Note: the PDK is modified. The flow below ran on IHP SG13G2 with a modified .lib file, in which the cells' delays, pin capacitances and power were randomly rescaled. The results are therefore not those of the original IHP SG13G2. The other PDK files (.lef, .gds, wire RC) are unchanged.

### config.mk
export PLATFORM = ihp-sg13g2
export DESIGN_NAME = seq_muldiv_unit
export DESIGN_NICKNAME = d
export VERILOG_FILES = /design/src/rtl/seq_muldiv_unit_pkg.sv /design/src/rtl/seq_muldiv_unit_step_counter.sv /design/src/rtl/seq_muldiv_unit.sv
export SDC_FILE = /design/constraint.sdc
export NUM_CORES = 1
export LEC_CHECK = 0
export BUFFER_PORTS_ARGS = -buffer_cell sg13g2_buf_2
export CAP_MARGIN = 20
export CORE_ASPECT_RATIO = 0.6
export CORE_MARGIN = 20
export CORE_UTILIZATION = 35
export CTS_CLUSTER_SIZE = 5
export DETAILED_ROUTE_END_ITERATION = 10
export LIB_FILES = /design/modified/sg13g2_stdcell_typ_1p20V_25C.lib
export PLACE_DENSITY = 0.53
export SLEW_MARGIN = 20
export SYNTH_ARGS = -nofsm -noshare
export SYNTH_HDL_FRONTEND = slang
export SYNTH_HIERARCHICAL = 1
export SYNTH_SLANG_ARGS = --single-unit
### constraint.sdc
create_clock -name clk -period 2.85 [get_ports clk]
set_input_delay 0.285 -clock clk [delete_from_list [all_inputs] [get_ports clk]]
set_output_delay 0.285 -clock clk [all_outputs]
set_load 0.01 [all_outputs]
### src/rtl/seq_muldiv_unit_pkg.sv
// Shared types and defaults for the sequential signed multiply/divide engine.
// Imported by the top level and by the step counter.
package seq_muldiv_unit_pkg;

  localparam int N_BITS = 8;

  typedef enum logic [2:0] {IDLE, LOAD, RUN, FIX, DONE} muldiv_state_t;
  typedef enum logic {MODE_MUL, MODE_DIV} muldiv_mode_t;

endpackage

### src/rtl/seq_muldiv_unit_step_counter.sv
// Step counter for the RUN phase: clear, enable, and a terminal count that
// fires on the last of NBits steps.
module muldiv_step_counter
  import seq_muldiv_unit_pkg::*;
#(
  parameter int NBits = N_BITS,
  parameter int CntW  = $clog2(NBits) + 1
) (
  input  logic clk,
  input  logic rst_n,
  input  logic clr_i,
  input  logic en_i,
  output logic tc_o
);

  logic [CntW-1:0] cnt_q, cnt_d;

  always_comb begin
    cnt_d = cnt_q;
    if (clr_i)     cnt_d = '0;
    else if (en_i) cnt_d = cnt_q + CntW'(1);
  end

  // NOTE: sequential state uses non-blocking assignments so every flop samples pre-edge values.
  always_ff @(posedge clk or negedge rst_n) begin
    if (!rst_n) cnt_q <= '0;
    else        cnt_q <= cnt_d;
  end

  assign tc_o = (cnt_q == CntW'(NBits - 1));

endmodule

### src/rtl/seq_muldiv_unit.sv
// Signed multiply/divide engine on one unsigned magnitude datapath:
// shift-add multiply, restoring divide, sign applied in a final FIX cycle.
module seq_muldiv_unit
  import seq_muldiv_unit_pkg::*;
#(
  parameter int NBits = N_BITS
) (
  input  logic               clk,
  input  logic               rst,
  input  logic               start,
  input  logic               mode,
  input  logic [NBits-1:0]   op_a,
  input  logic [NBits-1:0]   op_b,
  output logic               busy,
  output logic               done,
  output logic [2*NBits-1:0] result,
  output logic               sign,
  output logic               div_zero,
  output logic               ovf
);

  localparam int CntW = $clog2(NBits) + 1;
  localparam int AccW = 2 * NBits + 1;
  localparam logic [NBits-1:0] MinMag = {1'b1, {(NBits-1){1'b0}}};

  muldiv_state_t state_q, state_d;
  muldiv_mode_t  mode_q;
  logic [NBits-1:0] a_raw_q, b_raw_q, a_mag_q, b_mag_q;
  logic             a_sign_q, b_sign_q;
  logic [AccW-1:0]  acc_q, acc_step;
  logic [2*NBits-1:0] result_q, fix_result;
  logic sign_q, div_zero_q, ovf_q, fix_sign, fix_dz, fix_ovf;
  logic accept, run_tc;
  logic [NBits-1:0] a_mag_w, b_mag_w, quo_s, rem_s;
  logic [NBits:0]   mul_upper;
  logic [NBits+1:0] trial;
  logic [AccW-1:0]  sh;

  assign accept  = start && (state_q == IDLE || state_q == DONE);
  // -(-2^(N-1)) wraps to 2^(N-1), which is exact when read as unsigned.
  assign a_mag_w = a_raw_q[NBits-1] ? -a_raw_q : a_raw_q;
  assign b_mag_w = b_raw_q[NBits-1] ? -b_raw_q : b_raw_q;

  muldiv_step_counter #(.NBits(NBits), .CntW(CntW)) u_step_counter (
    .clk   (clk),
    .rst_n (rst),
    .clr_i (state_q == LOAD),
    .en_i  (state_q == RUN),
    .tc_o  (run_tc)
  );

  // NOTE: every combinational output gets a default first so no latch is inferred.
  always_comb begin
    state_d = state_q;
    unique case (state_q)
      IDLE:    if (accept) state_d = LOAD;
      LOAD:    state_d = RUN;
      RUN:     if (run_tc) state_d = FIX;
      FIX:     state_d = DONE;
      DONE:    if (accept) state_d = LOAD;
      default: state_d = IDLE;
    endcase
  end

  always_comb begin
    acc_step  = acc_q;
    mul_upper = acc_q[AccW-1:NBits];
    sh        = acc_q << 1;
    trial     = {1'b0, sh[AccW-1:NBits]} - {2'b00, b_mag_q};
    if (mode_q == MODE_MUL) begin
      if (acc_q[0]) mul_upper = mul_upper + {1'b0, a_mag_q};
      acc_step = {mul_upper, acc_q[NBits-1:0]} >> 1;
    end else if (!trial[NBits+1]) begin
      acc_step = {trial[NBits:0], sh[NBits-1:1], 1'b1};
    end else begin
      acc_step = sh;
    end
  end

  always_comb begin
    fix_result = '0;
    fix_sign   = 1'b0;
    fix_dz     = 1'b0;
    fix_ovf    = 1'b0;
    quo_s      = '0;
    rem_s      = '0;
    if (mode_q == MODE_MUL) begin
      fix_sign   = (a_sign_q ^ b_sign_q) && (acc_q[2*NBits-1:0] != '0);
      fix_result = fix_sign ? -acc_q[2*NBits-1:0] : acc_q[2*NBits-1:0];
    end else if (b_mag_q == '0) begin
      fix_dz     = 1'b1;
      fix_sign   = 1'b1;
      fix_result = {a_raw_q, {NBits{1'b1}}};
    end else if (a_sign_q && b_sign_q && a_mag_q == MinMag && b_mag_q == NBits'(1)) begin
      fix_ovf    = 1'b1;
      fix_sign   = 1'b1;
      fix_result = {{NBits{1'b0}}, MinMag};
    end else begin
      fix_sign   = (a_sign_q ^ b_sign_q) && (acc_q[NBits-1:0] != '0);
      quo_s      = fix_sign ? -acc_q[NBits-1:0] : acc_q[NBits-1:0];
      rem_s      = a_sign_q ? -acc_q[2*NBits-1:NBits] : acc_q[2*NBits-1:NBits];
      fix_result = {rem_s, quo_s};
    end
  end

  always_ff @(posedge clk or negedge rst) begin
    if (!rst) state_q <= IDLE;
    else      state_q <= state_d;
  end

  // NOTE: all datapath registers reset so an aborted operation leaves nothing visible.
  always_ff @(posedge clk or negedge rst) begin
    if (!rst) begin
      mode_q     <= MODE_MUL;
      a_raw_q    <= '0;
      b_raw_q    <= '0;
      a_sign_q   <= 1'b0;
      b_sign_q   <= 1'b0;
      a_mag_q    <= '0;
      b_mag_q    <= '0;
      acc_q      <= '0;
      result_q   <= '0;
      sign_q     <= 1'b0;
      div_zero_q <= 1'b0;
      ovf_q      <= 1'b0;
    end else begin
      if (accept) begin
        mode_q  <= muldiv_mode_t'(mode);
        a_raw_q <= op_a;
        b_raw_q <= op_b;
      end
      unique case (state_q)
        LOAD: begin
          a_sign_q <= a_raw_q[NBits-1];
          b_sign_q <= b_raw_q[NBits-1];
          a_mag_q  <= a_mag_w;
          b_mag_q  <= b_mag_w;
          acc_q    <= {{(NBits+1){1'b0}}, (mode_q == MODE_MUL) ? b_mag_w : a_mag_w};
        end
        RUN: acc_q <= acc_step;
        FIX: begin
          result_q   <= fix_result;
          sign_q     <= fix_sign;
          div_zero_q <= fix_dz;
          ovf_q      <= fix_ovf;
        end
        default: ;
      endcase
    end
  end

  assign busy     = (state_q == LOAD) || (state_q == RUN) || (state_q == FIX);
  assign done     = (state_q == DONE);
  assign result   = result_q;
  assign sign     = sign_q;
  assign div_zero = div_zero_q;
  assign ovf      = ovf_q;

endmodule

### ihp-sg13g2_excerpts/config.mk
# Some lines of ihp-sg13g2/config.mk
# The design's config.mk overrides what is set with ?=.
export DONT_USE_CELLS += \
sg13g2_lgcp_1 \
sg13g2_sighold \
sg13g2_slgcp_1 \
sg13g2_dfrbp_2
export CORE_MARGIN ?= 17.5
export PLACE_DENSITY ?= 0.65
export MIN_ROUTING_LAYER    ?= Metal2
export MAX_ROUTING_LAYER    ?= Metal5
### ihp-sg13g2_excerpts/tech.lef
# Some lines of ihp-sg13g2/lef/sg13g2_tech.lef
LAYER Metal2
  TYPE ROUTING ;
  DIRECTION VERTICAL ;
  PITCH 0.48 ;
  WIDTH 0.20 ;
END Metal2
LAYER Metal3
  TYPE ROUTING ;
  DIRECTION HORIZONTAL ;
  PITCH 0.42 ;
  WIDTH 0.20 ;
END Metal3
LAYER Metal4
  TYPE ROUTING ;
  DIRECTION VERTICAL ;
  PITCH 0.48 ;
  WIDTH 0.20 ;
END Metal4
LAYER Metal5
  TYPE ROUTING ;
  DIRECTION HORIZONTAL ;
  PITCH 0.42 ;
  WIDTH 0.20 ;
END Metal5
# Some lines of ihp-sg13g2/lef/sg13g2_stdcell.lef
SITE CoreSite
  CLASS CORE ;
  SIZE 0.48 BY 3.78 ;
END CoreSite
### ihp-sg13g2_excerpts/setRC.tcl
# Some lines of ihp-sg13g2/setRC.tcl
# Resistance in kohm and capacitance in pF, per um of wire. Final timing uses extracted values instead.
set_layer_rc -layer Metal2 -resistance 2.53519E-03 -capacitance 1.69121E-04
set_layer_rc -layer Metal3 -resistance 1.54329E-03 -capacitance 1.82832E-04
set_layer_rc -layer Metal4 -resistance 6.31424E-04 -capacitance 1.66454E-04
set_layer_rc -layer Metal5 -resistance 6.84051E-04 -capacitance 8.57431E-05
set_wire_rc -signal -resistance 2.07259E-03 -capacitance 1.73072E-04
set_wire_rc -clock -resistance 2.48603E-03 -capacitance 1.44812E-04
### ihp-sg13g2_excerpts/modified/cells.lib
/* modified .lib (not the original values) */
/* An excerpt, not the whole library; the values are the modified ones that the flow read. It holds,
   for a selection of cell families, the type with the most instances after synthesis of the first
   run. It also covers part of the worst setup path after layout of the first run. Some of that
   path's arcs have their delay table, with only the index points near the path's slews and loads.
   Of an arc's conditions, only those that set its delay on the path are kept. Further tables are
   examples, with their first few index points only. Other cells, attributes and tables are omitted.
   */
/* /design/modified/sg13g2_stdcell_typ_1p20V_25C.lib (modified) */
library (sg13g2_stdcell_typ_1p20V_25C) {
  delay_model : table_lookup;
  capacitive_load_unit (1,pf);
  leakage_power_unit : "1pW";
  time_unit : "1ns";
  voltage_unit : "1V";
  nom_voltage : 1.2;
  power_lut_template (POWER_7x7ds1) {
    variable_1 : input_transition_time;
    variable_2 : total_output_net_capacitance;
  }
  lu_table_template (TIMING_DELAY_7x7ds1) {
    variable_1 : input_net_transition;
    variable_2 : total_output_net_capacitance;
  }
  power_lut_template (passive_POWER_7x1ds1) {
    variable_1 : input_transition_time;
  }
  cell (sg13g2_a21oi_1) {
    area : 9.072;
    cell_leakage_power : 130.504;
    pin (Y) {
      direction : "output";
      function : "!((A1*A2)+B1)";
      max_capacitance : 0.3;
    }
    pin (A1) {
      direction : "input";
      capacitance : 0.00213988;
      rise_capacitance : 0.00212;
      fall_capacitance : 0.00215976;
    }
    pin (A2) {
      direction : "input";
      capacitance : 0.00216514;
      rise_capacitance : 0.00219803;
      fall_capacitance : 0.00213224;
    }
    pin (B1) {
      direction : "input";
      capacitance : 0.00204359;
      rise_capacitance : 0.00209365;
      fall_capacitance : 0.00199353;
    }
  }
  cell (sg13g2_a221oi_1) {
    area : 14.5152;
    pin (Y) {
      direction : "output";
      function : "!((A1*A2)+(B1*B2)+C1)";
      max_capacitance : 0.3;
      timing () {
        related_pin : "B1";
        timing_sense : negative_unate;
        timing_type : combinational;
        when : "(A1 * !A2 * B2 * !C1)";
        cell_rise (TIMING_DELAY_7x7ds1) {
          index_1 ("0.0186, 0.0966");
          index_2 ("0.001, 0.0234, 0.039");
          values ( \
            "0.0839833, 0.260684, 0.381733", \
            "0.107452, 0.286836, 0.40841" \
          );
        }
      }
    }
    pin (A1) {
      direction : "input";
      capacitance : 0.00210625;
      rise_capacitance : 0.00208829;
      fall_capacitance : 0.00212421;
    }
    pin (A2) {
      direction : "input";
      capacitance : 0.00213175;
      rise_capacitance : 0.00216604;
      fall_capacitance : 0.00209747;
    }
    pin (B1) {
      direction : "input";
      capacitance : 0.00207642;
      rise_capacitance : 0.00207051;
      fall_capacitance : 0.00208232;
    }
    pin (B2) {
      direction : "input";
      capacitance : 0.00214462;
      rise_capacitance : 0.00219053;
      fall_capacitance : 0.00209872;
    }
    pin (C1) {
      direction : "input";
      capacitance : 0.00202769;
      rise_capacitance : 0.00208269;
      fall_capacitance : 0.00197269;
    }
  }
  cell (sg13g2_and2_1) {
    area : 9.072;
    cell_leakage_power : 158.251;
    pin (X) {
      direction : "output";
      function : "(A*B)";
      max_capacitance : 0.3;
      timing () {
        related_pin : "A";
        timing_sense : positive_unate;
        timing_type : combinational;
        cell_rise (TIMING_DELAY_7x7ds1) {
          index_1 ("0.0186, 0.0966, 0.174");
          index_2 ("0.001, 0.0234");
          values ( \
            "0.0450823, 0.0918558", \
            "0.0669713, 0.114407", \
            "0.0813355, 0.129333" \
          );
        }
      }
    }
    pin (A) {
      direction : "input";
      capacitance : 0.00279682;
      rise_capacitance : 0.00279881;
      fall_capacitance : 0.00279481;
    }
    pin (B) {
      direction : "input";
      capacitance : 0.00278973;
      rise_capacitance : 0.00284845;
      fall_capacitance : 0.00273101;
    }
  }
  cell (sg13g2_buf_1) {
    area : 7.2576;
    cell_leakage_power : 66.1902;
    pin (X) {
      direction : "output";
      function : "A";
      max_capacitance : 0.3;
      timing () {
        related_pin : "A";
        timing_sense : positive_unate;
        timing_type : combinational;
        cell_rise (TIMING_DELAY_7x7ds1) {
          index_1 ("0.0186, 0.0966");
          index_2 ("0.001, 0.0234, 0.039");
          values ( \
            "0.0437368, 0.101477, 0.139824", \
            "0.0730174, 0.131321, 0.16973" \
          );
        }
      }
    }
    pin (A) {
      direction : "input";
      capacitance : 0.00219549;
      rise_capacitance : 0.00222395;
      fall_capacitance : 0.00216703;
    }
  }
  cell (sg13g2_dfrbpq_1) {
    area : 48.9888;
    cell_leakage_power : 643.25;
    pin (Q) {
      direction : "output";
      function : "IQ";
      max_capacitance : 0.3;
      timing () {
        related_pin : "CLK";
        timing_sense : non_unate;
        timing_type : rising_edge;
        cell_fall (TIMING_DELAY_7x7ds1) {
          index_1 ("0.0186, 0.0966, 0.174");
          index_2 ("0.039, 0.0648");
          values ( \
            "0.251043, 0.309885", \
            "0.290051, 0.348862", \
            "0.316024, 0.374816" \
          );
        }
      }
    }
    pin (CLK) {
      direction : "input";
      capacitance : 0.00268659;
      rise_capacitance : 0.00288027;
      fall_capacitance : 0.00246063;
      internal_power () {
        rise_power (passive_POWER_7x1ds1) {
          index_1 ("0.0186, 0.0966, 0.174");
          values ( \
            "0.00629668, 0.00607648, 0.00609153" \
          );
        }
      }
    }
    pin (D) {
      direction : "input";
      capacitance : 0.00137703;
      rise_capacitance : 0.00136724;
      fall_capacitance : 0.00138683;
    }
    pin (RESET_B) {
      direction : "input";
      capacitance : 0.00493406;
      rise_capacitance : 0.00494369;
      fall_capacitance : 0.00492603;
    }
    ff (IQ,IQN) {
      clear : "RESET_B'";
      clocked_on : "CLK";
      next_state : "D";
    }
  }
  cell (sg13g2_inv_1) {
    area : 5.4432;
    cell_leakage_power : 57.3329;
    pin (Y) {
      direction : "output";
      function : "!(A)";
      max_capacitance : 0.3;
      timing () {
        related_pin : "A";
        timing_sense : negative_unate;
        timing_type : combinational;
        cell_rise (TIMING_DELAY_7x7ds1) {
          index_1 ("0.0186, 0.0966, 0.174");
          index_2 ("0.001, 0.0234, 0.039");
          values ( \
            "0.0148066, 0.0611258, 0.0922586", \
            "0.02868, 0.0917129, 0.124086", \
            "0.0356107, 0.115942, 0.152091" \
          );
        }
      }
    }
    pin (A) {
      direction : "input";
      capacitance : 0.00275275;
      rise_capacitance : 0.00280243;
      fall_capacitance : 0.00270308;
    }
  }
  cell (sg13g2_mux2_1) {
    area : 18.144;
    cell_leakage_power : 182.291;
    pin (X) {
      direction : "output";
      function : "(!S*A0)+(S*A1)";
      max_capacitance : 0.3;
      timing () {
        related_pin : "A0";
        timing_sense : positive_unate;
        timing_type : combinational;
        cell_rise (TIMING_DELAY_7x7ds1) {
          index_1 ("0.0186, 0.0966, 0.174");
          index_2 ("0.001, 0.0234, 0.039");
          values ( \
            "0.0536561, 0.101618, 0.131766", \
            "0.0777754, 0.125964, 0.156177", \
            "0.0941884, 0.142983, 0.173293" \
          );
        }
      }
      internal_power () {
        related_pin : "S";
        rise_power (POWER_7x7ds1) {
          index_1 ("0.0186, 0.0966, 0.174");
          index_2 ("0.001, 0.0234");
          values ( \
            "0.00599067, 0.00624186", \
            "0.00593038, 0.00616884", \
            "0.00590979, 0.00610152" \
          );
        }
      }
    }
    pin (A0) {
      direction : "input";
      capacitance : 0.00205761;
      rise_capacitance : 0.00208903;
      fall_capacitance : 0.00202618;
    }
    pin (A1) {
      direction : "input";
      capacitance : 0.00213461;
      rise_capacitance : 0.00216591;
      fall_capacitance : 0.00210332;
    }
    pin (S) {
      direction : "input";
      capacitance : 0.00373723;
      rise_capacitance : 0.00377148;
      fall_capacitance : 0.00370298;
    }
  }
  cell (sg13g2_nand2_1) {
    area : 7.2576;
    cell_leakage_power : 68.2463;
    pin (Y) {
      direction : "output";
      function : "!(A*B)";
      max_capacitance : 0.3;
    }
    pin (A) {
      direction : "input";
      capacitance : 0.0026262;
      rise_capacitance : 0.00266415;
      fall_capacitance : 0.00258824;
    }
    pin (B) {
      direction : "input";
      capacitance : 0.00271009;
      rise_capacitance : 0.00281739;
      fall_capacitance : 0.00260278;
    }
  }
  cell (sg13g2_nand4_1) {
    area : 10.8864;
    pin (Y) {
      direction : "output";
      function : "!(A*B*C*D)";
      max_capacitance : 0.3;
      timing () {
        related_pin : "D";
        timing_sense : negative_unate;
        timing_type : combinational;
        cell_fall (TIMING_DELAY_7x7ds1) {
          index_1 ("0.0186, 0.0966");
          index_2 ("0.001, 0.0234");
          values ( \
            "0.0705129, 0.221756", \
            "0.0924749, 0.246487" \
          );
        }
      }
    }
    pin (A) {
      direction : "input";
      capacitance : 0.00261264;
      rise_capacitance : 0.00264125;
      fall_capacitance : 0.00258402;
    }
    pin (B) {
      direction : "input";
      capacitance : 0.00273941;
      rise_capacitance : 0.00282735;
      fall_capacitance : 0.00265146;
    }
    pin (C) {
      direction : "input";
      capacitance : 0.00275645;
      rise_capacitance : 0.00285596;
      fall_capacitance : 0.00265695;
    }
    pin (D) {
      direction : "input";
      capacitance : 0.0027294;
      rise_capacitance : 0.00284036;
      fall_capacitance : 0.00261845;
    }
  }
  cell (sg13g2_nor2_1) {
    area : 7.2576;
    cell_leakage_power : 51.4126;
    pin (Y) {
      direction : "output";
      function : "!(A+B)";
      max_capacitance : 0.3;
      timing () {
        related_pin : "A";
        timing_sense : negative_unate;
        timing_type : combinational;
        cell_rise (TIMING_DELAY_7x7ds1) {
          index_1 ("0.0186, 0.0966, 0.174");
          index_2 ("0.001, 0.0234");
          values ( \
            "0.0352362, 0.14525", \
            "0.0551129, 0.171394", \
            "0.0659131, 0.194205" \
          );
        }
      }
    }
    pin (A) {
      direction : "input";
      capacitance : 0.00270621;
      rise_capacitance : 0.00268084;
      fall_capacitance : 0.00273157;
    }
    pin (B) {
      direction : "input";
      capacitance : 0.00259796;
      rise_capacitance : 0.00266357;
      fall_capacitance : 0.00253235;
    }
  }
  cell (sg13g2_o21ai_1) {
    area : 9.072;
    cell_leakage_power : 151.968;
    pin (Y) {
      direction : "output";
      function : "!((A1+A2)*B1)";
      max_capacitance : 0.3;
      timing () {
        related_pin : "A1";
        timing_sense : negative_unate;
        timing_type : combinational;
        cell_fall (TIMING_DELAY_7x7ds1) {
          index_1 ("0.0186, 0.0966, 0.174, 0.3294");
          index_2 ("0.001, 0.0234");
          values ( \
            "0.0523673, 0.159764", \
            "0.0827298, 0.199507", \
            "0.101571, 0.233117", \
            "0.125961, 0.28764" \
          );
        }
      }
      internal_power () {
        related_pin : "B1";
        rise_power (POWER_7x7ds1) {
          index_1 ("0.0186, 0.0966, 0.174");
          index_2 ("0.001, 0.0234");
          values ( \
            "0.00139817, 0.00182217", \
            "0.00127155, 0.00162731", \
            "0.00139397, 0.00150788" \
          );
        }
      }
    }
    pin (A1) {
      direction : "input";
      capacitance : 0.0034727;
      rise_capacitance : 0.00356811;
      fall_capacitance : 0.00337729;
    }
    pin (A2) {
      direction : "input";
      capacitance : 0.00344082;
      rise_capacitance : 0.00363337;
      fall_capacitance : 0.00324827;
    }
    pin (B1) {
      direction : "input";
      capacitance : 0.00330592;
      rise_capacitance : 0.00339861;
      fall_capacitance : 0.00321323;
    }
  }
  cell (sg13g2_or2_1) {
    area : 9.072;
    cell_leakage_power : 149.363;
    pin (X) {
      direction : "output";
      function : "(A+B)";
      max_capacitance : 0.3;
    }
    pin (A) {
      direction : "input";
      capacitance : 0.00237;
      rise_capacitance : 0.00236093;
      fall_capacitance : 0.00237906;
    }
    pin (B) {
      direction : "input";
      capacitance : 0.00220524;
      rise_capacitance : 0.002255;
      fall_capacitance : 0.00215546;
    }
  }
  cell (sg13g2_or4_1) {
    area : 14.5152;
    pin (X) {
      direction : "output";
      function : "(A+B+C+D)";
      max_capacitance : 0.3;
      timing () {
        related_pin : "C";
        timing_sense : positive_unate;
        timing_type : combinational;
        cell_rise (TIMING_DELAY_7x7ds1) {
          index_1 ("0.174, 0.3294");
          index_2 ("0.001, 0.0234");
          values ( \
            "0.0928462, 0.14253", \
            "0.119984, 0.171762" \
          );
        }
      }
    }
    pin (A) {
      direction : "input";
      capacitance : 0.00248434;
      rise_capacitance : 0.00249698;
      fall_capacitance : 0.00247169;
    }
    pin (B) {
      direction : "input";
      capacitance : 0.00239726;
      rise_capacitance : 0.00243096;
      fall_capacitance : 0.00236358;
    }
    pin (C) {
      direction : "input";
      capacitance : 0.00236581;
      rise_capacitance : 0.00241476;
      fall_capacitance : 0.00231688;
    }
    pin (D) {
      direction : "input";
      capacitance : 0.002287;
      rise_capacitance : 0.00238711;
      fall_capacitance : 0.00218689;
    }
  }
  cell (sg13g2_xnor2_1) {
    area : 14.5152;
    cell_leakage_power : 247.354;
    pin (Y) {
      direction : "output";
      function : "!(A^B)";
      max_capacitance : 0.3;
      timing () {
        related_pin : "A";
        timing_sense : non_unate;
        timing_type : combinational;
        cell_rise (TIMING_DELAY_7x7ds1) {
          index_1 ("0.0186, 0.0966, 0.174");
          index_2 ("0.001, 0.0234, 0.039");
          values ( \
            "0.0380773, 0.13049, 0.193443", \
            "0.0573565, 0.153008, 0.216215", \
            "0.069333, 0.172457, 0.23621" \
          );
        }
      }
    }
    pin (A) {
      direction : "input";
      capacitance : 0.00545314;
      rise_capacitance : 0.00548533;
      fall_capacitance : 0.00542094;
    }
    pin (B) {
      direction : "input";
      capacitance : 0.00493566;
      rise_capacitance : 0.00495632;
      fall_capacitance : 0.004915;
    }
  }
}
The following results are with the modified .lib, not the original.
# Word level (Yosys, flattened, before mapping)
# Index checks and enable logic that the tools add are counted.
dict set report totals {
  regBits 78
  input_bits 20
  wordCells 74
}
dict set report op_classes {
  add_sub_neg 8
  eq_ne 9
  mux 26
  bitwise 1
  n_reduce_logical 16
}
# operator count
set op_table {}
lappend op_table {{$mux 16} 4}
lappend op_table {{$mux 8} 5}
lappend op_table {{$mux 17} 2}
lappend op_table {{$pmux 17 s2} 1}
lappend op_table {{$neg 8->8} 4}
lappend op_table {{$neg 16->16} 1}
lappend op_table {{$reduce_bool 16->1} 1}
lappend op_table {{$pmux 3 s4} 1}
lappend op_table {{$sub 9x8->10} 1}
lappend op_table {{$add 9x8->9} 1}
lappend op_table {{$mux 9} 1}
lappend op_table {{$eq 8x1->1 const B} 1}
lappend op_table {{$eq 8x8->1 const B} 1}
lappend op_table {{$logic_not 8->1} 1}
lappend op_table {{$mux 1} 8}
lappend op_table {{$mux 4} 2}
lappend op_table {{$reduce_bool 8->1} 1}
lappend op_table {{$eq 3x2->1 const B} 2}
lappend op_table {{$logic_and 1x1->1} 6}
lappend op_table {{$mux 3} 2}
lappend op_table {{$add 4x1->4 const B} 1}
lappend op_table {{$eq 4x3->1 const B} 1}
lappend op_table {{$eq 3x1->1 const B} 1}
lappend op_table {{$eq 3x3->1 const B} 1}
lappend op_table {{8 further kinds} 10}

# Longest topological paths before layout
# Gate-level depths: netlist of the first run.
dict set report logic_depth {
  depth_word 6
  ltp_mapped 10
  ltp_nobuf 9
}

# By module
# Netlist of the first run, hierarchy kept.
# module instances cells_each area_per_inst_um2 seq_area_each_um2
set by_module_without_submodules {}
lappend by_module_without_submodules {seq_muldiv_unit 1 607 9116.5 3625.2}
lappend by_module_without_submodules {muldiv_step_counter 1 17 333.8 196.0}

# Worst setup path before layout of the first run
# No wires, ideal clock.
dict set report synth_timing {
  path_type {register -> register}
  startpoint {register acc_q[7]}
  endpoint {register acc_q[13]}
  arrival_ns 1.111
  required_time_ns 2.717
  slack_ns 1.607
  path_stages_with_launch 11
  synth_period_minus_slack_ns 1.243
  cell_sequence {dfrbpq_1 > buf_8 > nand2b_2 > a221oi_1 > o21ai_1 > a21o_1 > a22oi_1 > buf_4 > or2_2 > or4_2 > nand4_1}
}
dict set report synth_via {
  elab_chain_cells 4
}
# item line_no
set synth_rtl {}
lappend synth_rtl {{from (decl)} seq_muldiv_unit.sv:30} ;# logic [AccW-1:0] acc_q, acc_step;
lappend synth_rtl {{from (signal assigned)} seq_muldiv_unit.sv:138} ;# acc_q <= {{(NBits+1){1'b0}}, (mode_q == MODE_MUL) ? b_mag_w : a_mag_w};
lappend synth_rtl {{from (signal assigned)} seq_muldiv_unit.sv:140} ;# RUN: acc_q <= acc_step;
lappend synth_rtl {{$sub 9x8->10} seq_muldiv_unit.sv:69} ;# trial = {1'b0, sh[AccW-1:NBits]} - {2'b00, b_mag_q};
lappend synth_rtl {{$mux 17} seq_muldiv_unit.sv:73} ;# end else if (!trial[NBits+1]) begin
lappend synth_rtl {{$mux 17} seq_muldiv_unit.sv:70} ;# if (mode_q == MODE_MUL) begin
lappend synth_rtl {{$pmux 17 s2} seq_muldiv_unit.sv:132} ;# unique case (state_q)
# No other way between the ends.
# A chain may end at the register's enable or synchronous reset.

# Final worst setup path of the first run
dict set report layout_timing {
  startpoint {register a_mag_q[1]}
  endpoint {register acc_q[15]}
}
dict set report layout_via {
  elab_chain_cells 4
}
# item line_no
set layout_rtl {}
lappend layout_rtl {{from (decl)} seq_muldiv_unit.sv:28} ;# logic [NBits-1:0] a_raw_q, b_raw_q, a_mag_q, b_mag_q;
lappend layout_rtl {{from (signal assigned)} seq_muldiv_unit.sv:136} ;# a_mag_q <= a_mag_w;
lappend layout_rtl {{$add 9x8->9} seq_muldiv_unit.sv:71} ;# if (acc_q[0]) mul_upper = mul_upper + {1'b0, a_mag_q};
lappend layout_rtl {{$mux 9} seq_muldiv_unit.sv:71}
lappend layout_rtl {{$mux 17} seq_muldiv_unit.sv:70}
lappend layout_rtl {{$pmux 17 s2} seq_muldiv_unit.sv:132}
# No other way between the ends.

# Use of the excerpt's cells after synthesis of the first run
# cell count area_um2
set synth_cells_by_type {}
lappend synth_cells_by_type {dfrbpq_1 78 3821.1}
lappend synth_cells_by_type {o21ai_1 74 671.3}
lappend synth_cells_by_type {nand2_1 59 428.2}
lappend synth_cells_by_type {nor2_1 46 333.8}
lappend synth_cells_by_type {mux2_1 40 725.8}
lappend synth_cells_by_type {xnor2_1 36 522.5}
lappend synth_cells_by_type {a21oi_1 33 299.4}
lappend synth_cells_by_type {buf_1 33 239.5}
lappend synth_cells_by_type {inv_1 25 136.1}
lappend synth_cells_by_type {and2_1 12 108.9}
lappend synth_cells_by_type {a221oi_1 7 101.6}
lappend synth_cells_by_type {nand4_1 6 65.3}
lappend synth_cells_by_type {or2_1 6 54.4}
lappend synth_cells_by_type {or4_1 3 43.5}
lappend synth_cells_by_type {{types not in the excerpt (24)} 166 1898.8}
lappend synth_cells_by_type {total 624 9450.3}

# Worst setup path after layout of the first run, arc by arc
# Extracted parasitics: loads include the wires, and delays are computed at the effective capacitance, not at the whole load.
dict set report layout_launch {
  path_type {register -> register}
  launch_clk_at_ns 0.2524
}
# cell arc edges input_wire_delay_ns input_transition_ns fanout load_pF cell_delay_ns
set layout_arcs {}
lappend layout_arcs {dfrbpq_1 {CLK to Q} {rise to fall} 0.0000 0.0234 7 0.0450 0.2660}
lappend layout_arcs {or2_1 {B to X} {fall to fall} 0.0018 0.1470 1 0.0030 0.0998}
lappend layout_arcs {a221oi_1 {B1 to Y} {fall to rise} 0.0000 0.0222 4 0.0256 0.2785}
lappend layout_arcs {o21ai_1 {A1 to Y} {rise to fall} 0.0006 0.3275 2 0.0051 0.1552}
lappend layout_arcs {a21oi_1 {A2 to Y} {fall to rise} 0.0000 0.0980 2 0.0089 0.1158}
lappend layout_arcs {o21ai_1 {A1 to Y} {rise to fall} 0.0001 0.0931 2 0.0083 0.1193}
lappend layout_arcs {a221oi_1 {B1 to Y} {fall to rise} 0.0001 0.0809 2 0.0108 0.1805}
lappend layout_arcs {or4_1 {C to X} {rise to rise} 0.0002 0.1742 1 0.0039 0.0993}
lappend layout_arcs {nand4_1 {D to Y} {rise to fall} 0.0000 0.0231 1 0.0022 0.0799}
dict set report layout_path_end {
  arrival_ns 1.6494
  required_time_ns 2.9721
  slack_ns 1.3227
}

The following results are with the modified .lib, not the original.
==> impl_metrics.json, run 1 <==
{
  "run_status": "complete, but fails checks",
  "violated_checks": "fanout limit",
  "cp_data_required_time_ns": 2.97,
  "start_util_pct": 36.9,
  "cts.htree.levels": 4,
  "worst-slew-pin-transition_ns": 0.415,
  "cts_resized": 0,
  "drt_wirelength_um": 21000,
  "route.metal3.wl_um": 11900,
  "clock_skew_ns": 0.00611,
  "die-height_um": 167,
  "yosysUniqueCellTypes": 38,
  "vdd_ir_drop_max_uv": 7450,
  "worstPathArrival_ns": 1.65,
  "netlist.area_leader.share_pct": 40.4,
  "critical_path_class": "flip-flop to flip-flop",
  "tritoncts_clock_tree": "built",
  "clk_transition_reported_paths_ns": 0.02,
  "gpl.final_weighted_congestion": 0.501,
  "cp_slowest_cell": "a221oi_1",
  "detailroute.via_count": 4537,
  "final.setup.worst_slack_ns": 1.32,
  "wl_metal2_um": 8710,
  "final_min_period_over_clock_period_pct": 53.6,
  "post_dr_vias_cell": 6.61,
  "cp.buffers_inverters": 0,
  "cpPeakStageDelay_ns": 0.28,
  "post_cts.repair.setup_buffers": 0,
  "finalHoldViolations": 0,
  "yosysWarningCount": 4,
  "postSynthNetCount": 644,
  "skew_pair_late_insertion_delay_ns": 0.25,
  "pin_count_of_the_biggest_net_entering_global_routing": 17,
  "cellPowerDensity_nw_per_um2": 476,
  "pre_cts_slack_ns": 1.37,
  "finalSetupViolations": 0,
  "start_kind": "flip-flop",
  "dr.first_iter.drc_count": 269,
  "nNetsFinal": 706,
  "grt_overflow_total": 0,
  "share_of_synthesized_area_occupied_by_flip_flops_and_latches_pct": 40.4,
  "place.detailed.hpwl_um": 17000,
  "route.metal4.wl_um": 456,
  "grt_pass1_vias": 4847,
  "routed_wirelength_normalized_by_instance_count_um": 30.7,
  "drv_fanout": 1,
  "cts_bufs_inserted": 17,
  "rsz0062_at_grt": "false",
  "drive_above_1_share_pct": 10.1,
  "io_buffer_count": 40,
  "antennaDiodeCount": 0,
  "synthesis_to_layout_area_growth_pct": 10.7,
  "leakagePower_nw": 939,
  "holdBufCountCts": 0,
  "sum_neg_setup_slack_ns": 0,
  "final-max-slew-violation-count": 0,
  "critical_path.max_fanout": 7,
  "netlist_instances": 624,
  "syn-cell-area_um2": 9450,
  "critPathTopFamily": "compound AO/OA/AOI/OAI gates",
  "netlist_top_cells_area": "dfrbpq_1 (40%), mux2_1 (7.7%), o21ai_1 (7.1%)",
  "hold_class": "primary input to flip-flop",
  "floorplan.die_area_um2": 42200,
  "core-area_um2": 25600,
  "clock_sinks": 78,
  "clk_path_buf_depth": 2,
  "placement_rows": 32,
  "yosys.area.top_type": "dfrbpq_1",
  "global_route.usage.total_pct": 6.68,
  "drt_pass1_iterations": 4,
  "io_pins": 41,
  "drc": 0,
  "synth.top_cells.by_count": "dfrbpq_1 (78), o21ai_1 (74), nand2_1 (59)",
  "path_cells": "or2_1 > a221oi_1 > o21ai_1 > a21oi_1 > o21ai_1 > a221oi_1 > or4_1 > nand4_1",
  "yosys.cell_count.top_type": "dfrbpq_1",
  "tapcell.inserted": 0,
  "clock.fmax_ghz": 0.655,
  "syn_area_per_cell_um2": 15.1,
  "final.hold.worst_slack_ns": 0.182,
  "timing.max_cap.violations": 0,
  "cts.root.buffer_cell": "buf_8",
  "shortest_clock_period_the_worst_path_allows_after_layout_ns": 1.53,
  "synth_ff_type": "dfrbpq_1",
  "headroom_to_the_max_slew_limit_pct": 83.4,
  "grt_first_pass_wirelength_um": 32500,
  "final_core_utilization_pct": 40.9,
  "antenna_left": 0,
  "antenna_found_initial": 0,
  "width_of_the_chip_um": 252,
  "critPathCaptureType": "flip-flop",
  "ys_ff_latch": 78
}
## layer usage
layer   share of wire [%]  global-route usage [%]
Metal5              0.038                       0
Metal2                 41                    12.8
Metal4                2.2                       0
Metal3                 56                    13.7
## cells in the final DEF (no fill, tap or decap), types with 23 or more instances in the layout
cell,count
a21oi_1,33
nor2_1,46
nand2_1,59
xnor2_1,36
o21ai_1,74
inv_1,27
mux2_1,40
buf_2,40
buf_1,54
a22oi_1,23
dfrbpq_1,78
## metrics by stage
| step | total power, mW | cell area (µm²) | instances |
|---|---|---|---|
| 2_1_floorplan | 3.04 | 9450 | 624 |
| 3_3_place_gp | 3.68 | 9710 | 667 |
| 3_5_place_dp | 3.71 | 9710 | 667 |
| 4_1_cts | 4.98 | 10500 | 686 |
| 5_1_grt | 5.34 | 10500 | 686 |
| 6_report | 4.98 | 10500 | 686 |
## layout make-up
class	instances	area (µm²)
repair buffers	94	755
clock buffers	17	749
flip-flops and latches	78	3820
inverters	25	136
multi-input cells	470	4990
clock inverters	2	10.9
fillers	1588	15100
## cell families after synthesis
family	count (synthesis)	synth area share (%)
AOI/OAI and AO/OA	148	15.5
xor gates and xnor gates	54	8.29
buffers and inverters	76	6.74
DFF	78	40.4
muxes	41	7.89
and+or+nand+nor	227	21.1
## registers in the layout, summed over array words and instances, names as in the netlist
| signal | cells |
|---|---|
| a_mag_q | 8 |
| ovf | 1 |
| state_q | 3 |
| div_zero | 1 |
| sign | 1 |
| a_sign_q | 1 |
| b_raw_q | 8 |
| b_mag_q | 8 |
| a_raw_q | 8 |
| result | 16 |
| acc_q | 17 |
| b_sign_q | 1 |
| mode_q | 1 |
| u_step_counter/cnt_q | 4 |
## power by group
group	total (mW)	internal (mW)	switching [mW]
logic	2.16	0.864	1.30
clock network	1.25	0.879	0.369
registers	1.57	1.21	0.364
## path summary, 6_finish.rpt
check                            from         end  slack [ns]  cells past startpoint
max                        a_mag_q[1]   acc_q[15]        1.32                      8
min                           op_b[2]  b_raw_q[2]        0.18                      2
max reg2reg                a_mag_q[1]   acc_q[15]        1.32                      8
min reg2reg                 result[7]   result[7]        0.28                      2
max in group asynchronous         rst  result[14]        1.91                      4
min in group asynchronous         rst  a_raw_q[0]        0.25                      1
Note: power is estimated with default switching activity, not from simulation.
==> run 2: changes to the inputs <==
- PLACE_DENSITY: 0.53 -> 0.55
- clock period: 2.85 -> 1.4 ns (I/O delays scaled with it)
The following results are with the modified .lib, not the original.
==> impl_metrics.json, run 2 (synthesis results as in run 1) <==
{
  "io_pins": 41,
  "finalSetupViolations": 0,
  "drt_pass1_iterations": 4,
  "run_status": "complete, but fails checks",
  "grt_pass1_vias": 4982,
  "cts_bufs_inserted": 17,
  "violated_checks": "fanout limit",
  "critPathCaptureType": "flip-flop",
  "antenna_found_initial": 0,
  "width_of_the_chip_um": 252,
  "final-max-slew-violation-count": 0,
  "final_min_period_over_clock_period_pct": 95.6,
  "critPathTopFamily": "compound AO/OA/AOI/OAI gates",
  "grt_first_pass_wirelength_um": 33300,
  "tritoncts_clock_tree": "built",
  "sum_neg_setup_slack_ns": 0,
  "tapcell.inserted": 0,
  "largest-register": "acc_q",
  "clk_path_buf_depth": 2,
  "hold_class": "primary input to flip-flop",
  "clock_skew_ns": 0.00589,
  "leakagePower_nw": 914,
  "antenna_left": 0,
  "headroom_to_the_max_slew_limit_pct": 84.3,
  "critical_path.max_fanout": 5,
  "post-layout-total-power_mw": 10.5,
  "skew_pair_late_insertion_delay_ns": 0.25,
  "shortest_clock_period_the_worst_path_allows_after_layout_ns": 1.34,
  "final.hold.worst_slack_ns": 0.0401,
  "drive_above_1_share_pct": 12.0,
  "placement_rows": 32,
  "max_ffs_per_register": 17,
  "cp_data_required_time_ns": 1.53,
  "cpPeakStageDelay_ns": 0.20,
  "drc": 0,
  "rsz0062_at_grt": "true",
  "dpl-instance-area_um2": 10000,
  "place.detailed.hpwl_um": 17600,
  "holdBufCountCts": 0,
  "core-area_um2": 25600,
  "start_kind": "flip-flop",
  "post_dr_vias_cell": 6.40,
  "routed_wirelength_normalized_by_instance_count_um": 29.7,
  "vdd_ir_drop_max_uv": 15700,
  "grt_overflow_total": 0,
  "cellPowerDensity_nw_per_um2": 961,
  "drv_fanout": 1,
  "worstPathArrival_ns": 1.47,
  "layout.filler_cells": 1579,
  "nNetsFinal": 753,
  "most-common-layout-cells": "buf_1 (91), o21ai_1 (74), dfrbpq_1 (74)",
  "cts.htree.levels": 4,
  "gpl.final_weighted_congestion": 0.502,
  "global_route.usage.total_pct": 6.88,
  "dr.first_iter.drc_count": 196,
  "detailroute.via_count": 4689,
  "cts.root.buffer_cell": "buf_8",
  "clock.fmax_ghz": 0.747,
  "io_buffer_count": 40,
  "cp.buffers_inverters": 2,
  "start_util_pct": 36.9,
  "drt_wirelength_um": 21800,
  "timing.max_cap.violations": 0,
  "synthesis_to_layout_area_growth_pct": 15.1,
  "final_cell_area_um2": 10900,
  "worst-slew-pin-transition_ns": 0.395,
  "clk_transition_reported_paths_ns": 0.03,
  "critical_path_class": "flip-flop to flip-flop",
  "path_cells": "nand2b_1 > a221oi_1 > o21ai_1 > a21o_1 > a22oi_1 > buf_2 > buf_1 > nor3_1 > mux2_1 > nand2_1",
  "die-height_um": 167,
  "clock_sinks": 78,
  "pin_count_of_the_biggest_net_entering_global_routing": 17,
  "antennaDiodeCount": 0,
  "final_common_cell": "buf_1",
  "finalHoldViolations": 0,
  "cp_slowest_cell": "dfrbpq_2",
  "floorplan.die_area_um2": 42200
}
[run 2: cell types whose count changed in the layout (fill, tap and decap cells not counted), sizes merged]
cell / before / now
buf: 111 / 158
[run 2: power by group]
group / switching [mW] / total, mW / internal [mW]
sequential: 0.605 / 3.06 / 2.46
clock: 0.767 / 2.56 / 1.79
combinational: 2.87 / 4.84 / 1.96
total: 4.24 / 10.5 / 6.21
[run 2: area by class of cell]
class,instances,area [µm²],area share (%)
clock buffers,17,749,6.89
clock inverters,2,10.9,0.100
inverters,25,136,1.25
multi-input cells,470,5030,46.2
flip-flops and latches,78,3830,35.2
repair buffers,141,1130,10.4
[run 2: layer usage]
layer	routed length (µm)	global-route usage [%]	vias up	part of all wire, %
Metal3	11600	13.4	88	53
Metal1	-	-	2432	-
Metal5	572	0.622	-	2.6
Metal2	9320	13.2	2153	43
Metal4	286	0.0621	16	1.3
[run 2: timing repair]
item | CTS | global route
gates resized for setup | 1 | 11
pin swaps | 0 | 19
endpoints found under the setup margin | 2 | 15
setup buffers | 0 | 8
[run 2: worst paths after layout]
path,slack (ns),start,depth (start not counted),endpoint
min reg2reg,0.28,result[7],2,result[7]
max in group asynchronous,0.83,rst,3,acc_q[10]
min,0.04,op_b[2],2,b_raw_q[2]
min in group asynchronous,0.08,rst,1,mode_q
max reg2reg,0.06,acc_q[8],10,acc_q[9]
max,0.06,acc_q[8],10,acc_q[9]
[run 2: through the flow]
| stage | util [%] | worst slack (ns) | std cells |
|---|---|---|---|
| 6_report | 42.5 | 0.0621 | 733 |
| 5_1_grt | 42.5 | -0.0283 | 733 |
| 4_1_cts | 42.0 | 0.00797 | 725 |
| 3_5_place_dp | 39.0 | -0.0128 | 706 |
| 3_3_place_gp | 39.0 | 0.0496 | 706 |
| 2_1_floorplan | - | 0.157 | 624 |
==> run 3: changes to the inputs <==
- ABC_AREA: unset -> 1
- PLACE_DENSITY: 0.55 -> 0.56
The following results are with the modified .lib, not the original.
==> impl_metrics.json, run 3 <==
{
  "postSynthNetCount": 658,
  "clock_sinks": 78,
  "netlist_instances": 638,
  "drive_above_1_share_pct": 14.4,
  "cts.root.buffer_cell": "buf_8",
  "yosysUniqueCellTypes": 33,
  "start_util_pct": 37.0,
  "placement_rows": 31,
  "ys_ff_latch": 78,
  "cts_bufs_inserted": 17,
  "finalSetupViolations": 1,
  "clk_path_buf_depth": 2,
  "share_of_synthesized_area_occupied_by_flip_flops_and_latches_pct": 42.9,
  "floorplan.die_area_um2": 40300,
  "drt_pass1_iterations": 4,
  "finalHoldViolations": 0,
  "drt_wirelength_um": 20100,
  "holdBufCountCts": 0,
  "synth-simple-area-share_pct": 25.4,
  "drv_fanout": 1,
  "dpl-instance-area_um2": 9430,
  "nNetsFinal": 790,
  "clock_skew_ns": 0.00605,
  "wl_metal2_um": 8690,
  "headroom_to_the_max_slew_limit_pct": 86.7,
  "final.setup.worst_slack_ns": -0.00113,
  "largest-register": "acc_q",
  "pin_count_of_the_biggest_net_entering_global_routing": 17,
  "final-max-slew-violation-count": 0,
  "final_common_cell": "buf_1",
  "core-area_um2": 24100,
  "critical_path_class": "flip-flop to flip-flop",
  "synth_mux_area_share_pct": 0.814,
  "start_kind": "flip-flop",
  "yosysWarningCount": 4,
  "synth_xor_xnor_area_share_pct": 6.68,
  "pre_cts_slack_ns": 0.00600,
  "tapcell.inserted": 0,
  "grt_overflow_total": 0,
  "routed_wirelength_normalized_by_instance_count_um": 26.1,
  "critical_path.max_fanout": 5,
  "io_pins": 41,
  "yosys.area.top_type": "dfrbpq_1",
  "detailroute.via_count": 4680,
  "final_cell_area_um2": 10500,
  "width_of_the_chip_um": 246,
  "cts.htree.levels": 4,
  "grt_pass1_vias": 4734,
  "io_buffer_count": 40,
  "synth-compound-area-share_pct": 15.4,
  "clk_transition_reported_paths_ns": 0.03,
  "syn_area_per_cell_um2": 14.0,
  "violated_checks": "fanout limit, setup timing",
  "place.detailed.hpwl_um": 16000,
  "yosys.cell_count.top_type": "nand2_1",
  "synth.top_cells.by_count": "nand2_1 (87), dfrbpq_1 (78), inv_1 (70)",
  "antenna_left": 0,
  "route.metal3.wl_um": 10900,
  "hold_class": "primary input to flip-flop",
  "cellPowerDensity_nw_per_um2": 1020,
  "main_combinational_cell_family_by_area_after_synthesis": "simple AND/OR/NAND/NOR gates",
  "run_status": "complete, but fails checks",
  "most-common-layout-cells": "buf_1 (99), nand2_1 (83), dfrbpq_1 (73)",
  "post_dr_vias_cell": 6.08,
  "skew_pair_late_insertion_delay_ns": 0.25,
  "die-height_um": 164,
  "vdd_ir_drop_max_uv": 22100,
  "syn-cell-area_um2": 8910,
  "drc": 0,
  "leakagePower_nw": 845,
  "critPathCaptureType": "flip-flop",
  "dr.first_iter.drc_count": 187,
  "timing.max_cap.violations": 0,
  "rsz0062_at_grt": "true",
  "netlist.area_leader.share_pct": 42.9,
  "grt_first_pass_wirelength_um": 30800,
  "sum_neg_setup_slack_ns": -0.00113,
  "synthesis_to_layout_area_growth_pct": 17.7,
  "route.metal4.wl_um": 474,
  "max_ffs_per_register": 17,
  "worstPathArrival_ns": 1.52,
  "final_min_period_over_clock_period_pct": 100,
  "worst-slew-pin-transition_ns": 0.335,
  "clock.fmax_ghz": 0.714,
  "shortest_clock_period_the_worst_path_allows_after_layout_ns": 1.40,
  "global_route.usage.total_pct": 6.67,
  "gpl.final_weighted_congestion": 0.508,
  "antenna_found_initial": 0,
  "netlist_top_cells_area": "dfrbpq_1 (43%), nand2_1 (7.1%), a21oi_1 (7.0%)",
  "tritoncts_clock_tree": "built",
  "cp_data_required_time_ns": 1.52,
  "antennaDiodeCount": 0,
  "synth_ff_type": "dfrbpq_1"
}
[run 3: changes by cell type after synthesis, moves of 7 or more]
| cell | change |
|---|---|
| xnor2_1 | -7 |
| mux2_1 | -36 |
| nor3_1 | -10 |
| nor2_1 | +20 |
| o21ai_1 | -37 |
| nand2_1 | +28 |
| nand2_2 | +19 |
| nand3_1 | +21 |
| buf_1 | -14 |
| inv_1 | +45 |
| a21oi_1 | +36 |
| a21o_1 | -7 |
[run 3: cells by family after synthesis]
group / Yosys count
AO/OA/AOI/OAI: 140
buffers and inverters: 106
AND/OR/NAND/NOR: 269
multiplexers: 4
flip-flops: 78
XOR/XNOR: 41
[run 3: final timing paths]
check,from,endpoint,slack (ns),cells past startpoint
worst max register to register,acc_q[8],sign,-0.001,15
worst max-delay path,acc_q[8],sign,-0.001,15
max in group asynchronous,rst,a_mag_q[0],0.81,3
worst min-delay path,op_a[0],a_raw_q[0],0.04,3
min in group asynchronous,rst,state_q[1],0.12,1
worst min register to register,div_zero,div_zero,0.28,2
[run 3: where the power goes]
part	switching, mW	internal [mW]	total, mW
combinational	3.03	2.04	5.07
clock	0.755	1.79	2.54
sequential	0.592	2.53	3.13
[run 3: timing repair]
action	4_1_cts	5_1_grt
endpoints found under the setup margin	0	21
gates resized for setup	0	19
setup buffers	0	37
[run 3: area by class of cell]
class,count,area [µm²]
clock inverters,2,10.9
multi-input cells,454,4330
clock buffers,17,749
repair buffers,147,1170
inverters,72,406
flip-flops and latches,78,3830
fillers,1491,13600
[run 3: routing by layer]
layer / up-vias / global-route usage, % / share of wire, %
Metal1: 2423 / - / -
Metal5: - / 0 / 0.48
Metal3: 91 / 13.3 / 54
Metal2: 2160 / 13.2 / 43
Metal4: 6 / 0.0447 / 2.4
[run 3: per-stage QoR]
stage	power (mW)	utilization (%)	hold WS, ns	cells
floorplan	6.26	-	0.236	638
global placement	7.72	39.2	0.268	716
detailed placement	7.78	39.2	0.271	716
CTS	10.4	42.3	0.0134	735
global route	11.6	43.6	0.0118	770
finish	10.7	43.6	0.0393	770
[run 3: worst max-delay path, stage by stage (launching register included)]
cell	delay [ns]
dfrbpq_2	0.21
nor3_2	0.13
inv_2	0.04
nor3_2	0.10
inv_2	0.04
nor3_2	0.08
inv_1	0.04
o21ai_1	0.14
buf_1	0.10
buf_1	0.06
buf_1	0.05
buf_1	0.06
buf_1	0.06
buf_1	0.05
nand2b_1	0.05
a22oi_1	0.04
